### config.mk
export PLATFORM = asap7
export DESIGN_NAME = taxi_wheel_driver_flat
export DESIGN_NICKNAME = d
export VERILOG_FILES = /design/src/rtl/taxi_wheel_driver_pkg.sv /design/src/rtl/taxi_wheel_driver_if.sv /design/src/rtl/taxi_btn_edge.sv /design/src/rtl/taxi_wheel_driver.sv /design/src/flat_wrapper.sv
export SDC_FILE = /design/constraint.sdc
export NUM_CORES = 1
export LEC_CHECK = 0
export BUFFER_PORTS_ARGS = -buffer_cell BUFx2_ASAP7_75t_R
export CAP_MARGIN = 0
export CORE_UTILIZATION = 61
export CORNER = BC
export DETAILED_ROUTE_END_ITERATION = 10
export PLACE_DENSITY = 0.85
export SETUP_SLACK_MARGIN = 30.0
export SLEW_MARGIN = 20
export SYNTH_ARGS = -nofsm -noshare
export SYNTH_HDL_FRONTEND = slang
export SYNTH_SLANG_ARGS = --single-unit
### constraint.sdc
# times in ps, capacitances in fF
create_clock -name clk -period 460 [get_ports clk]
set_input_delay 92 -clock clk [delete_from_list [all_inputs] [get_ports clk]]
set_output_delay 92 -clock clk [all_outputs]
set_load 2 [all_outputs]
### src/rtl/taxi_wheel_driver_pkg.sv
// Shared taxi meter types and default wheel divider rates.
// Used by the wheel driver and the fare/distance blocks.
package taxi_pkg;

  typedef enum logic [1:0] {
    IDLE   = 2'd0,
    RUN    = 2'd1,
    PAUSED = 2'd2
  } state_e;

  localparam int HIGH_DIV_DEF = 5;
  localparam int LOW_DIV_DEF  = 50;

  function automatic int div_for(
    input logic hi,
    input int   high_div,
    input int   low_div
  );
    return hi ? high_div : low_div;
  endfunction

endpackage

### src/rtl/taxi_wheel_driver_if.sv
// Driver-button and distance-signal bundle of the wheel driver.
// master = button/stimulus side, slave = wheel driver.
interface taxi_wheel_driver_if #(
  parameter int CNT_W = 17
);
  logic             start_btn;
  logic             pause_btn;
  logic             stop_btn;
  logic             speed_sel;
  logic             wheel_clk;
  logic             high_speed;
  logic             low_speed;
  logic             pause_state;
  logic             stop_state;
  logic [CNT_W-1:0] wheel_count;

  modport master (
    output start_btn,
    output pause_btn,
    output stop_btn,
    output speed_sel,
    input  wheel_clk,
    input  high_speed,
    input  low_speed,
    input  pause_state,
    input  stop_state,
    input  wheel_count
  );

  modport slave (
    input  start_btn,
    input  pause_btn,
    input  stop_btn,
    input  speed_sel,
    output wheel_clk,
    output high_speed,
    output low_speed,
    output pause_state,
    output stop_state,
    output wheel_count
  );
endinterface

### src/rtl/taxi_btn_edge.sv
// Button history register and rising-edge detect.
// History resets to 1 so a button held through reset does not fire.
module taxi_btn_edge (
  input  logic clk,
  input  logic rst_n,
  input  logic btn_i,
  output logic rise_o
);

  logic hist_q;

  // remember last cycle's button level
  always_ff @(posedge clk or negedge rst_n) begin
    if (!rst_n) hist_q <= 1'b1;
    else        hist_q <= btn_i;
  end

  assign rise_o = btn_i & ~hist_q;

endmodule

### src/rtl/taxi_wheel_driver.sv
// Taxi wheel driver: button FSM plus speed-dependent wheel_clk
// divider and running wheel-edge count.
module taxi_wheel_driver
  import taxi_pkg::*;
#(
  parameter int HIGH_DIV = HIGH_DIV_DEF,
  parameter int LOW_DIV  = LOW_DIV_DEF,
  parameter int DIV_W    = 16,
  parameter int CNT_W    = 17
) (
  input  logic clk,
  input  logic rst_n,
  taxi_wheel_driver_if.slave bus
);

  localparam logic [DIV_W-1:0] HI_TOP = DIV_W'(HIGH_DIV - 1);
  localparam logic [DIV_W-1:0] LO_TOP = DIV_W'(LOW_DIV - 1);
  localparam logic [CNT_W-1:0] CNT_ONE = CNT_W'(1);

  state_e           state_q, state_d;
  logic [DIV_W-1:0] div_q, div_d;
  logic [DIV_W-1:0] div_top;
  logic             wclk_q, wclk_d;
  logic [CNT_W-1:0] cnt_q, cnt_d;
  logic             spd_q;
  logic             start_e, pause_e, stop_e;

  taxi_btn_edge u_start (
    .clk    (clk),
    .rst_n  (rst_n),
    .btn_i  (bus.start_btn),
    .rise_o (start_e)
  );

  taxi_btn_edge u_pause (
    .clk    (clk),
    .rst_n  (rst_n),
    .btn_i  (bus.pause_btn),
    .rise_o (pause_e)
  );

  taxi_btn_edge u_stop (
    .clk    (clk),
    .rst_n  (rst_n),
    .btn_i  (bus.stop_btn),
    .rise_o (stop_e)
  );

  assign div_top = bus.speed_sel ? HI_TOP : LO_TOP;

  // trip FSM and wheel divider next-state
  always_comb begin
    state_d = state_q;
    div_d   = div_q;
    wclk_d  = wclk_q;
    cnt_d   = cnt_q;
    unique case (state_q)
      IDLE: begin
        if (start_e) begin
          state_d = RUN;
          div_d   = '0;
          cnt_d   = '0;
        end
      end
      RUN: begin
        if (stop_e || pause_e) begin
          state_d = stop_e ? IDLE : PAUSED;
          wclk_d  = 1'b0;
          div_d   = '0;
        end else if (bus.speed_sel != spd_q) begin
          div_d = '0;
        end else if (div_q >= div_top) begin
          div_d  = '0;
          wclk_d = ~wclk_q;
          if (!wclk_q) cnt_d = cnt_q + CNT_ONE;
        end else begin
          div_d = div_q + DIV_W'(1);
        end
      end
      PAUSED: begin
        if (stop_e) begin
          state_d = IDLE;
        end else if (start_e || pause_e) begin
          state_d = RUN;
          div_d   = '0;
        end
      end
      default: begin
        state_d = IDLE;
        wclk_d  = 1'b0;
        div_d   = '0;
      end
    endcase
  end

  // state, divider, wheel level, count and speed history
  always_ff @(posedge clk or negedge rst_n) begin
    if (!rst_n) begin
      state_q <= IDLE;
      div_q   <= '0;
      wclk_q  <= 1'b0;
      cnt_q   <= '0;
      spd_q   <= 1'b0;
    end else begin
      state_q <= state_d;
      div_q   <= div_d;
      wclk_q  <= wclk_d;
      cnt_q   <= cnt_d;
      spd_q   <= bus.speed_sel;
    end
  end

  assign bus.wheel_clk   = wclk_q;
  assign bus.wheel_count = cnt_q;
  assign bus.stop_state  = (state_q == IDLE);
  assign bus.pause_state = (state_q == PAUSED);
  assign bus.high_speed  = (state_q == RUN) & spd_q;
  assign bus.low_speed   = (state_q == RUN) & ~spd_q;

endmodule

### src/flat_wrapper.sv
// flat-port wrapper written by rule: the top's interface ports become plain ports
module taxi_wheel_driver_flat import taxi_pkg::*;
#(
  parameter int HIGH_DIV = HIGH_DIV_DEF,
  parameter int LOW_DIV  = LOW_DIV_DEF,
  parameter int DIV_W    = 16,
  parameter int CNT_W    = 17
)
  (clk, rst_n, bus_start_btn, bus_pause_btn, bus_stop_btn, bus_speed_sel, bus_wheel_clk, bus_high_speed, bus_low_speed, bus_pause_state, bus_stop_state, bus_wheel_count);
  taxi_wheel_driver_if #(.CNT_W(CNT_W)) bus_i ();
  input  logic clk;
  input  logic rst_n;
  input wire logic [$bits(bus_i.start_btn)-1:0] bus_start_btn;
  input wire logic [$bits(bus_i.pause_btn)-1:0] bus_pause_btn;
  input wire logic [$bits(bus_i.stop_btn)-1:0] bus_stop_btn;
  input wire logic [$bits(bus_i.speed_sel)-1:0] bus_speed_sel;
  output wire logic [$bits(bus_i.wheel_clk)-1:0] bus_wheel_clk;
  output wire logic [$bits(bus_i.high_speed)-1:0] bus_high_speed;
  output wire logic [$bits(bus_i.low_speed)-1:0] bus_low_speed;
  output wire logic [$bits(bus_i.pause_state)-1:0] bus_pause_state;
  output wire logic [$bits(bus_i.stop_state)-1:0] bus_stop_state;
  output wire logic [$bits(bus_i.wheel_count)-1:0] bus_wheel_count;
  assign bus_i.start_btn = bus_start_btn;
  assign bus_i.pause_btn = bus_pause_btn;
  assign bus_i.stop_btn = bus_stop_btn;
  assign bus_i.speed_sel = bus_speed_sel;
  assign bus_wheel_clk = bus_i.wheel_clk;
  assign bus_high_speed = bus_i.high_speed;
  assign bus_low_speed = bus_i.low_speed;
  assign bus_pause_state = bus_i.pause_state;
  assign bus_stop_state = bus_i.stop_state;
  assign bus_wheel_count = bus_i.wheel_count;
  taxi_wheel_driver #(.HIGH_DIV(HIGH_DIV), .LOW_DIV(LOW_DIV), .DIV_W(DIV_W), .CNT_W(CNT_W)) u_core (.clk(clk), .rst_n(rst_n), .bus(bus_i));
endmodule
==> run summary, run 1 <==
run status - finished, final reports clean
mean area per synthesized cell - 0.148 um2
M2 Use GR - 17.8%
DRC Markers - 0
post-route design area - 31.0 um2
Nets - 239
Clk Latency, worst-skew pair - 37 ps
Num CTS Buffers - 5
top cells by area, synth - DFFASRHQNx1 (43%), AO21x1 (4.7%), AND3x1 (4.3%), AND2x2 (4.0%), INVx1 (3.8%)
type of the worst setup path - reg -> out
layout cell share with drive strength beyond 1 - 30.8%
Global Route M4 Usage - 2.68%
CP endpoint kind - output pin
Clk Tree Root Cell - BUFx2
worst hold stages - 1
reg2reg path depth - 5
setup_tns - 0 ps
row count - 23
Hold Path End - u_core.bus.wheel_clk
ANT nets after route - 0
worst reg-to-reg setup slack - 212 ps
RR Startpoint - u_core.state_q[0]
Detailed Route WL - 475 um
post-place instance area - 30.2 um2
GPL Wtd Cong - 0.492
CTS tree - done
number of global-route vias before repair - 1744
synthesized flop and latch total - 30
die area - 73.2 um2
cells after synthesis - 177
Yosys top cell area share - 43.4%
CTS Hold Buffers Added - 0
Slew Limit Fails - 0
worst hold path type - reg -> reg
gr ovfl total - 0
Final Hold Vio Count - 0
Initial Utilization - 65.2%
Max-Cap Viols - 0
Critical R2R Capture - u_core.bus.wheel_count[7]
critical path launch point type - register
Required @ worst endpoint - 368 ps
GRT Resource Usage Total - 8.09%
Netlist Area Pre-Place - 26.2 um2
IO Count - 28
Total Power - 236 uW
Worst Hold Launch - u_core.bus.wheel_clk
crit-path max FO - 11
chip height - 8.56 um
clk slew on worst S/H paths - 21 ps
Final HPWL DP - 348 um
largest net degree at the start of global routing - 31
# diodes - 0
# setup viols final - 0
M3 usage - 16.7%
GRT busiest layer - M2
first-pass GRT wire length - 796 um
area grow syn2layout - 18.3%
Worst Path Arrival - 189 ps
Synth Warn # - 1
pre-CTS WS - 180 ps
WL/cell - 1.70 um
Fillers - 207
Synth cell types - 37
First-pass DRT Iterations - 4
post-CTS resize count - 0
fmax - 3.55 GHz
Worst slew margin - 68.7%
post-route clock period utilization - 61.2%
# port buffers - 27
initial detailed-routing violation count - 52
final setup margin - 179 ps
Clock Skew - 2.91 ps
RSZ-0062 raised after global routing - false
H-tree level count - 2
post-route minimum period - 281 ps
leakage - 0.0145 uW
P per Cell Area - 7620 nW/um2
VDD IR max - 2.56 mV
Core ar. - 40.2 um2
vias - 1907
post-CTS setup buffers - 0
top cell type by total area after synthesis - DFFASRHQNx1
vias per cell - 6.81
register area share after synthesis - 43.4%
clk sinks - 30
clock tree buffer depth - 2
Die W - 8.56 um
slew at the pin closest to its max-slew limit - 100 ps
power by group:
group | switching [uW] | internal [uW] | total (uW)
clock network | 33.8 | 41.6 | 75.4
registers | 13.5 | 73.0 | 86.6
logic | 41.6 | 32.7 | 74.3
worst max path at each step:
stage,startpoint,endpoint,slack (ps),cells after the start
floorplan,bus_stop_btn,u_core.bus.wheel_count[10],230,6
global placement,bus_pause_btn,u_core.bus.wheel_count[7],184,6
detailed placement,bus_pause_btn,u_core.bus.wheel_count[7],180,6
CTS,u_core.state_q[1],bus_high_speed,179,3
global route,u_core.state_q[1],bus_high_speed,170,3
finish,u_core.state_q[1],bus_high_speed,179,3
flip-flops by register name, summed over array words and instances (netlist names):
register and cells:
u_core.bus.wheel_clk 1, u_core.u_pause.hist_q 1, u_core.u_start.hist_q 1, u_core.spd_q 1, u_core.bus.wheel_count 17, u_core.u_stop.hist_q 1, u_core.div_q 6, u_core.state_q 2
layout make-up:
cell class                 count  area, um2  share of cell area [%]
multi-input combinational    115       13.1                    42.2
tie                           30       1.31                    4.23
tap                           46       1.34                    4.32
clock buffer                   8      0.846                    2.73
inverter                      24       1.08                    3.48
sequential                    30       11.4                    36.7
timing repair buffer          27       1.97                    6.34
cell usage after synthesis, drive strengths merged:
cell	n
OAI21	4
NAND3	1
AO221	6
XNOR2	1
BUF	7
NAND2	6
AO32	4
AO21	14
OA31	2
NOR2	7
TIEHI	1
OA211	4
NOR3	3
OA21	3
AOI211	3
DFFASRHQN	30
AOI21	3
AND3	14
AND4	5
INV	24
OR3	4
OR2	3
OAI22	2
OR4	5
XOR2	2
AO211	3
AND2	12
AND5	2
AOI22	2
routing by layer:
layer  vias up  wire length [um]
M5           0                13
M2        1034               170
M6           0                 0
M4          21                43
M1         713                 -
M7           -                 0
M3         139               246
critical path, stage by stage (launching register included):
cell and delay, ps:
DFFASRHQNx1 73, NAND2x1 46, NOR2x1 13, BUFx2 18
cell usage in the layout, fill, tap and decap left out, types with 3 or more instances in the layout:
master and instances:
OA211x2 4, NAND2x1 6, AOI21x1 3, NOR2x1 7
AO221x1 5, AND2x2 12, OR4x1 3, OA21x2 3
OR3x1 3, INVx1 23, OR2x2 3, TIEHIx1 30
AO211x2 3, OAI21x1 4, BUFx2 33, AOI211x1 3
DFFASRHQNx1 30, AO21x1 14, AND3x1 13, AO32x1 4
AND4x1 5
metrics by stage:
step           cells  hold slack, ps  utilization, %
6_report         280            45.6            77.1
3_5_place_dp     272            45.2            75.0
4_1_cts          280            45.5            77.1
2_1_floorplan    206            43.3               -
5_1_grt          280            46.5            77.1
3_3_place_gp     272            45.7            75.0
kinds of logic after synthesis:
| group | share of synthesized area [%] |
|---|---|
| AO/OA/AOI/OAI | 24.5 |
| AND/OR/NAND/NOR | 23.7 |
| flip-flops | 43.4 |
| buffers and inverters | 6.50 |
| other | 0.167 |
| XOR/XNOR | 1.83 |
Note: power is estimated with default switching activity, not from simulation.
==> inputs of run 2 (changes only) <==
--- a/config.mk
+++ b/config.mk
@@ -7,10 +7,10 @@
 export LEC_CHECK = 0
 export BUFFER_PORTS_ARGS = -buffer_cell BUFx2_ASAP7_75t_R
 export CAP_MARGIN = 0
-export CORE_UTILIZATION = 61
+export CORE_UTILIZATION = 57
 export CORNER = BC
 export DETAILED_ROUTE_END_ITERATION = 10
-export PLACE_DENSITY = 0.85
+export PLACE_DENSITY = 0.81
 export SETUP_SLACK_MARGIN = 30.0
 export SLEW_MARGIN = 20
 export SYNTH_ARGS = -nofsm -noshare
==> constraint.sdc (replaced) <==
# times in ps, capacitances in fF
create_clock -name clk -period 280 [get_ports clk]
set_input_delay 56 -clock clk [delete_from_list [all_inputs] [get_ports clk]]
set_output_delay 56 -clock clk [all_outputs]
set_load 2 [all_outputs]
==> run summary, run 2 (synthesized netlist as in run 1, its figures left out) <==
run status - finished, final reports clean
worst hold path type - in -> reg
final setup margin - 43.5 ps (-135 ps)
commonest cells after routing, fill and taps aside - BUFx2 (33), DFFASRHQNx1 (30), TIEHIx1 (30), INVx1 (23), AO21x1 (14)
clk slew on worst S/H paths - 21 ps (about the same)
ANT nets after route - 0 (unchanged)
RSZ-0062 raised after global routing - false
GRT Resource Usage Total - 8.00% (-0.094 points)
CTS Hold Buffers Added - 0 (unchanged)
first-pass GRT wire length - 784 um (-1.5%)
IO Count - 28 (unchanged)
Final Hold Vio Count - 0 (unchanged)
Worst Path Arrival - 180 ps (-9 ps)
Core ar. - 43.7 um2 (+8.7%)
H-tree level count - 2 (unchanged)
worst path cell trace - NAND2x1 -> NOR2x1 -> BUFx2
Worst path max stage delay - 69 ps (-4 ps)
pre-CTS WS - 39.0 ps (-141 ps)
CTS tree - done
number of flip-flops in the largest register - 17 (unchanged)
leakage - 0.0151 uW (+3.9%)
clock tree buffer depth - 2 (unchanged)
most common cell after layout, fill and taps aside - BUFx2
Required @ worst endpoint - 224 ps (-144 ps)
vias - 1927 (+1.0%)
vias per cell - 6.71 (-1.4%)
fmax - 4.23 GHz
crit-path max FO - 10 (-1)
chip height - 8.78 um (+2.6%)
M2 WL - 175 um (+2.9%)
M4 wire length - 43 um (unchanged)
Clk Tree Root Cell - BUFx2
post-CTS setup buffers - 0 (unchanged)
post-route minimum period - 236 ps
largest net degree at the start of global routing - 31 (unchanged)
row count - 24 (+4.3%)
# setup viols final - 0 (unchanged)
layout cell share with drive strength beyond 1 - 32.2% (+1.4 points)
Final HPWL DP - 355 um (+1.9%)
P per Cell Area - 12600 nW/um2 (+65%)
DRC Markers - 0 (unchanged)
Placed Instances - 276 (+1.5%)
WL/cell - 1.68 um (-0.80%)
Initial Utilization - 60.0% (-5.2 points)
Max-Cap Viols - 0 (unchanged)
initial detailed-routing violation count - 13 (-75%)
Nets - 244 (+2.1%)
worst reg-to-reg setup slack - 47 ps (-166 ps)
Die W - 8.78 um (+2.6%)
Clock Skew - 3.62 ps (+0.714 ps)
critical path launch point type - register
CP endpoint kind - output pin
First-pass DRT Iterations - 4 (unchanged)
post-CTS resize count - 0 (unchanged)
clk sinks - 30 (unchanged)
VDD IR max - 3.01 mV (+18%)
# port buffers - 27 (unchanged)
gr ovfl total - 0 (unchanged)
area grow syn2layout - 20.2%
Total Power - 396 uW (+67%)
slew at the pin closest to its max-slew limit - 102 ps (+2.19 ps)
Slew Limit Fails - 0 (unchanged)
CP bufs+invs - 1 (unchanged)
Detailed Route WL - 483 um (+1.7%)
die area - 77.1 um2 (+5.4%)
Num CTS Buffers - 5 (unchanged)
Clk Latency, worst-skew pair - 38 ps (about the same)
CP top delay family - flip-flops
Worst slew margin - 68.1% (-0.68 points)
M3 Wirelength - 245 um (-0.41%)
Max stage delay cell, worst path - DFFASRHQNx1
GPL Wtd Cong - 0.518 (+5.1%)
post-route clock period utilization - 84.4%
# diodes - 0 (unchanged)
setup_tns - 0 ps (unchanged)
number of global-route vias before repair - 1774 (+1.7%)
type of the worst setup path - reg -> out
Finished Layout Cells - 287 (+2.5%)
==> run 2: changes by cell type in the layout (fill, tap and decap cells not counted), sizes merged <==
cell	previous run	this run
BUF	35	40
==> run 2: path summary, 6_finish.rpt <==
path                       depth (start not counted)                         end                      start
min                                                1                u_core.spd_q              bus_speed_sel
min reg2reg                                        1        u_core.bus.wheel_clk       u_core.bus.wheel_clk
max in group asynchronous                          1        u_core.u_stop.hist_q                      rst_n
max                                                3              bus_high_speed          u_core.state_q[1]
max reg2reg                                        5  u_core.bus.wheel_count[16]  u_core.bus.wheel_count[0]
min in group asynchronous                          1  u_core.bus.wheel_count[14]                      rst_n
==> run 2: routing by layer <==
layer	vias to the layer above	track usage (%)	part of all wire, %
M7	-	0	0
M6	0	0	0
M5	0	2.97	3.7
M4	21	2.47	8.9
M3	128	16.2	51
M2	1055	17.4	36
M1	723	-	-
==> run 2: report_power, final <==
part | internal, uW | switching [uW]
Clock | 68.4 | 56.9
Sequential | 120 | 18.4
Combinational | 58.2 | 73.8
==> run 2: cell type report <==
class                   count  area (um2)
well taps                  48        1.40
inverters                  24        1.08
fillers                   239        12.2
clock buffers               8       0.846
flip-flops and latches     30        11.4
multi-input cells         115        13.1
tie cells                  30        1.31
repair buffers             32        2.41
==> run 2: metrics by stage <==
step / area (um2) / hold slack [ps] / util [%]
floorplan: 27.5 / 30.2 / -
global route: 31.5 / 16.7 / 72.1
detailed placement: 30.4 / 45.7 / 69.5
global placement: 30.4 / 45.7 / 69.5
finish: 31.5 / 19.0 / 72.1
CTS: 31.3 / 18.1 / 71.5
==> inputs of run 3 (changes only) <==
==> constraint.sdc (replaced) <==
# times in ps, capacitances in fF
create_clock -name clk -period 220 [get_ports clk]
set_input_delay 44 -clock clk [delete_from_list [all_inputs] [get_ports clk]]
set_output_delay 44 -clock clk [all_outputs]
set_load 2 [all_outputs]
==> run summary, run 3 (synthesized netlist as in run 1, its figures left out) <==
run status - finished, final reports clean
Nets - 276 (+13%)
CP endpoint kind - register
clock tree buffer depth - 2 (unchanged)
type of the worst setup path - reg -> reg
Max-Cap Viols - 0 (unchanged)
Total Power - 545 uW (+38%)
critical path launch point type - register
Crit. Startpoint - u_core.bus.wheel_count[3]
Worst Hold Launch - bus_speed_sel
WL/cell - 1.67 um (-0.90%)
# port buffers - 27 (unchanged)
RSZ-0062 raised after global routing - true
worst hold path type - in -> reg
row count - 24 (unchanged)
P per Cell Area - 15700 nW/um2 (+25%)
hold slack - 7.56 ps (-11.4 ps)
setup_tns - 0 ps (unchanged)
most common cell after layout, fill and taps aside - BUFx3
crit-path max FO - 6 (-4)
H-tree level count - 2 (unchanged)
GRT Resource Usage Total - 8.65% (+0.65 points)
Num CTS Buffers - 5 (unchanged)
chip height - 8.78 um (unchanged)
number of flip-flops in the largest register - 17 (unchanged)
CTS tree - done
vias - 2090 (+8.5%)
slew at the pin closest to its max-slew limit - 63.3 ps (-38.9 ps)
Worst slew margin - 80.2% (+12 points)
worst hold stages - 1 (unchanged)
DRC Markers - 0 (unchanged)
IO Count - 28 (unchanged)
# diodes - 0 (unchanged)
largest net degree at the start of global routing - 19 (-39%)
die area - 77.1 um2 (unchanged)
# setup viols final - 0 (unchanged)
fmax - 5.10 GHz
area grow syn2layout - 32.6%
Clk Latency, worst-skew pair - 37 ps (about the same)
Required @ worst endpoint - 243 ps (+19 ps)
Final Hold Vio Count - 0 (unchanged)
clk slew on worst S/H paths - 20 ps (about the same)
RR Startpoint - u_core.bus.wheel_count[3]
leakage - 0.0196 uW (+30%)
first-pass GRT wire length - 855 um (+9.1%)
Initial Utilization - 60.0% (unchanged)
Clock Skew - 3.37 ps (-0.251 ps)
commonest cells after routing, fill and taps aside - BUFx3 (35), BUFx2 (31), DFFASRHQNx1 (30), TIEHIx1 (30), INVx1 (22)
post-route design area - 34.8 um2 (+10%)
Core ar. - 43.7 um2 (unchanged)
Final HPWL DP - 377 um (+6.1%)
CTS Hold Buffers Added - 0 (unchanged)
post-route clock period utilization - 89.1%
Die W - 8.78 um (unchanged)
initial detailed-routing violation count - 65 (+52)
GPL Wtd Cong - 0.508 (-1.9%)
number of global-route vias before repair - 1916 (+8.0%)
Worst Path Arrival - 220 ps (+39 ps)
vias per cell - 6.55 (-2.4%)
Clk Tree Root Cell - BUFx2
clk sinks - 30 (unchanged)
ANT nets after route - 0 (unchanged)
reg2reg path depth - 5 (unchanged)
Detailed Route WL - 532 um (+10%)
post-place instance area - 31.1 um2 (+2.1%)
post-route minimum period - 196 ps
VDD IR max - 3.91 mV (+30%)
gr ovfl total - 0 (unchanged)
First-pass DRT Iterations - 4 (unchanged)
Slew Limit Fails - 0 (unchanged)
layout cell share with drive strength beyond 1 - 42.4% (+10 points)
run 3: changes by cell type in the layout (fill, tap and decap cells not counted), sizes merged:
cell  before  now
AO21      14   15
BUF       40   71
run 3: critical path, stage by stage (launching register included):
cell and delay, ps:
DFFASRHQNx1 47, OR4x2 34, OR4x2 43, NOR3x2 16, AND4x1 25, AO211x2 17
run 3: cell type report:
type	count	area, um2
Timing Repair Buffer	63	5.32
Inverter	24	1.11
Tap cell	48	1.40
Tie cell	30	1.31
Clock buffer	8	0.846
Fill cell	202	8.95
Multi-Input combinational cell	116	13.4
Sequential cell	30	11.4
run 3: per-stage QoR:
| stage | util (%) | std cells | worst slack, ps |
|---|---|---|---|
| global placement | 71.0 | 283 | 10.8 |
| detailed placement | 71.0 | 283 | 7.36 |
| floorplan | - | 206 | 12.1 |
| CTS | 77.1 | 309 | 19.8 |
| finish | 79.5 | 319 | 24.0 |
| global route | 79.5 | 319 | 21.6 |
run 3: routing by layer:
| layer | GRT usage, % | routed length (um) | part of all wire [%] |
|---|---|---|---|
| M7 | 0 | 0 | 0 |
| M6 | 0 | 0 | 0 |
| M5 | 2.81 | 18 | 3.4 |
| M4 | 2.73 | 51 | 9.6 |
| M3 | 18.1 | 281 | 53 |
| M2 | 18.4 | 182 | 34 |
run 3: where the power goes:
| group | switching [uW] | internal (uW) | leakage (uW) |
|---|---|---|---|
| registers | 18.4 | 153 | 0.00310 |
| clock network | 69.2 | 87.0 | 0.000641 |
| logic | 110 | 107 | 0.0158 |
run 3: path summary, 6_finish.rpt:
path                                                    to  slack [ps]
worst min-delay path                          u_core.spd_q           8
worst min register to register        u_core.bus.wheel_clk          46
min in group asynchronous       u_core.bus.wheel_count[12]          12
worst max register to register  u_core.bus.wheel_count[15]          24
max in group asynchronous                u_core.state_q[0]         158
worst max-delay path            u_core.bus.wheel_count[15]          24
run 3: what timing repair did:
item	CTS	global route
gates cloned	1	0
setup buffers	17	10
gates resized for setup	6	6
setup endpoints to repair	22	20
pin swaps	10	11
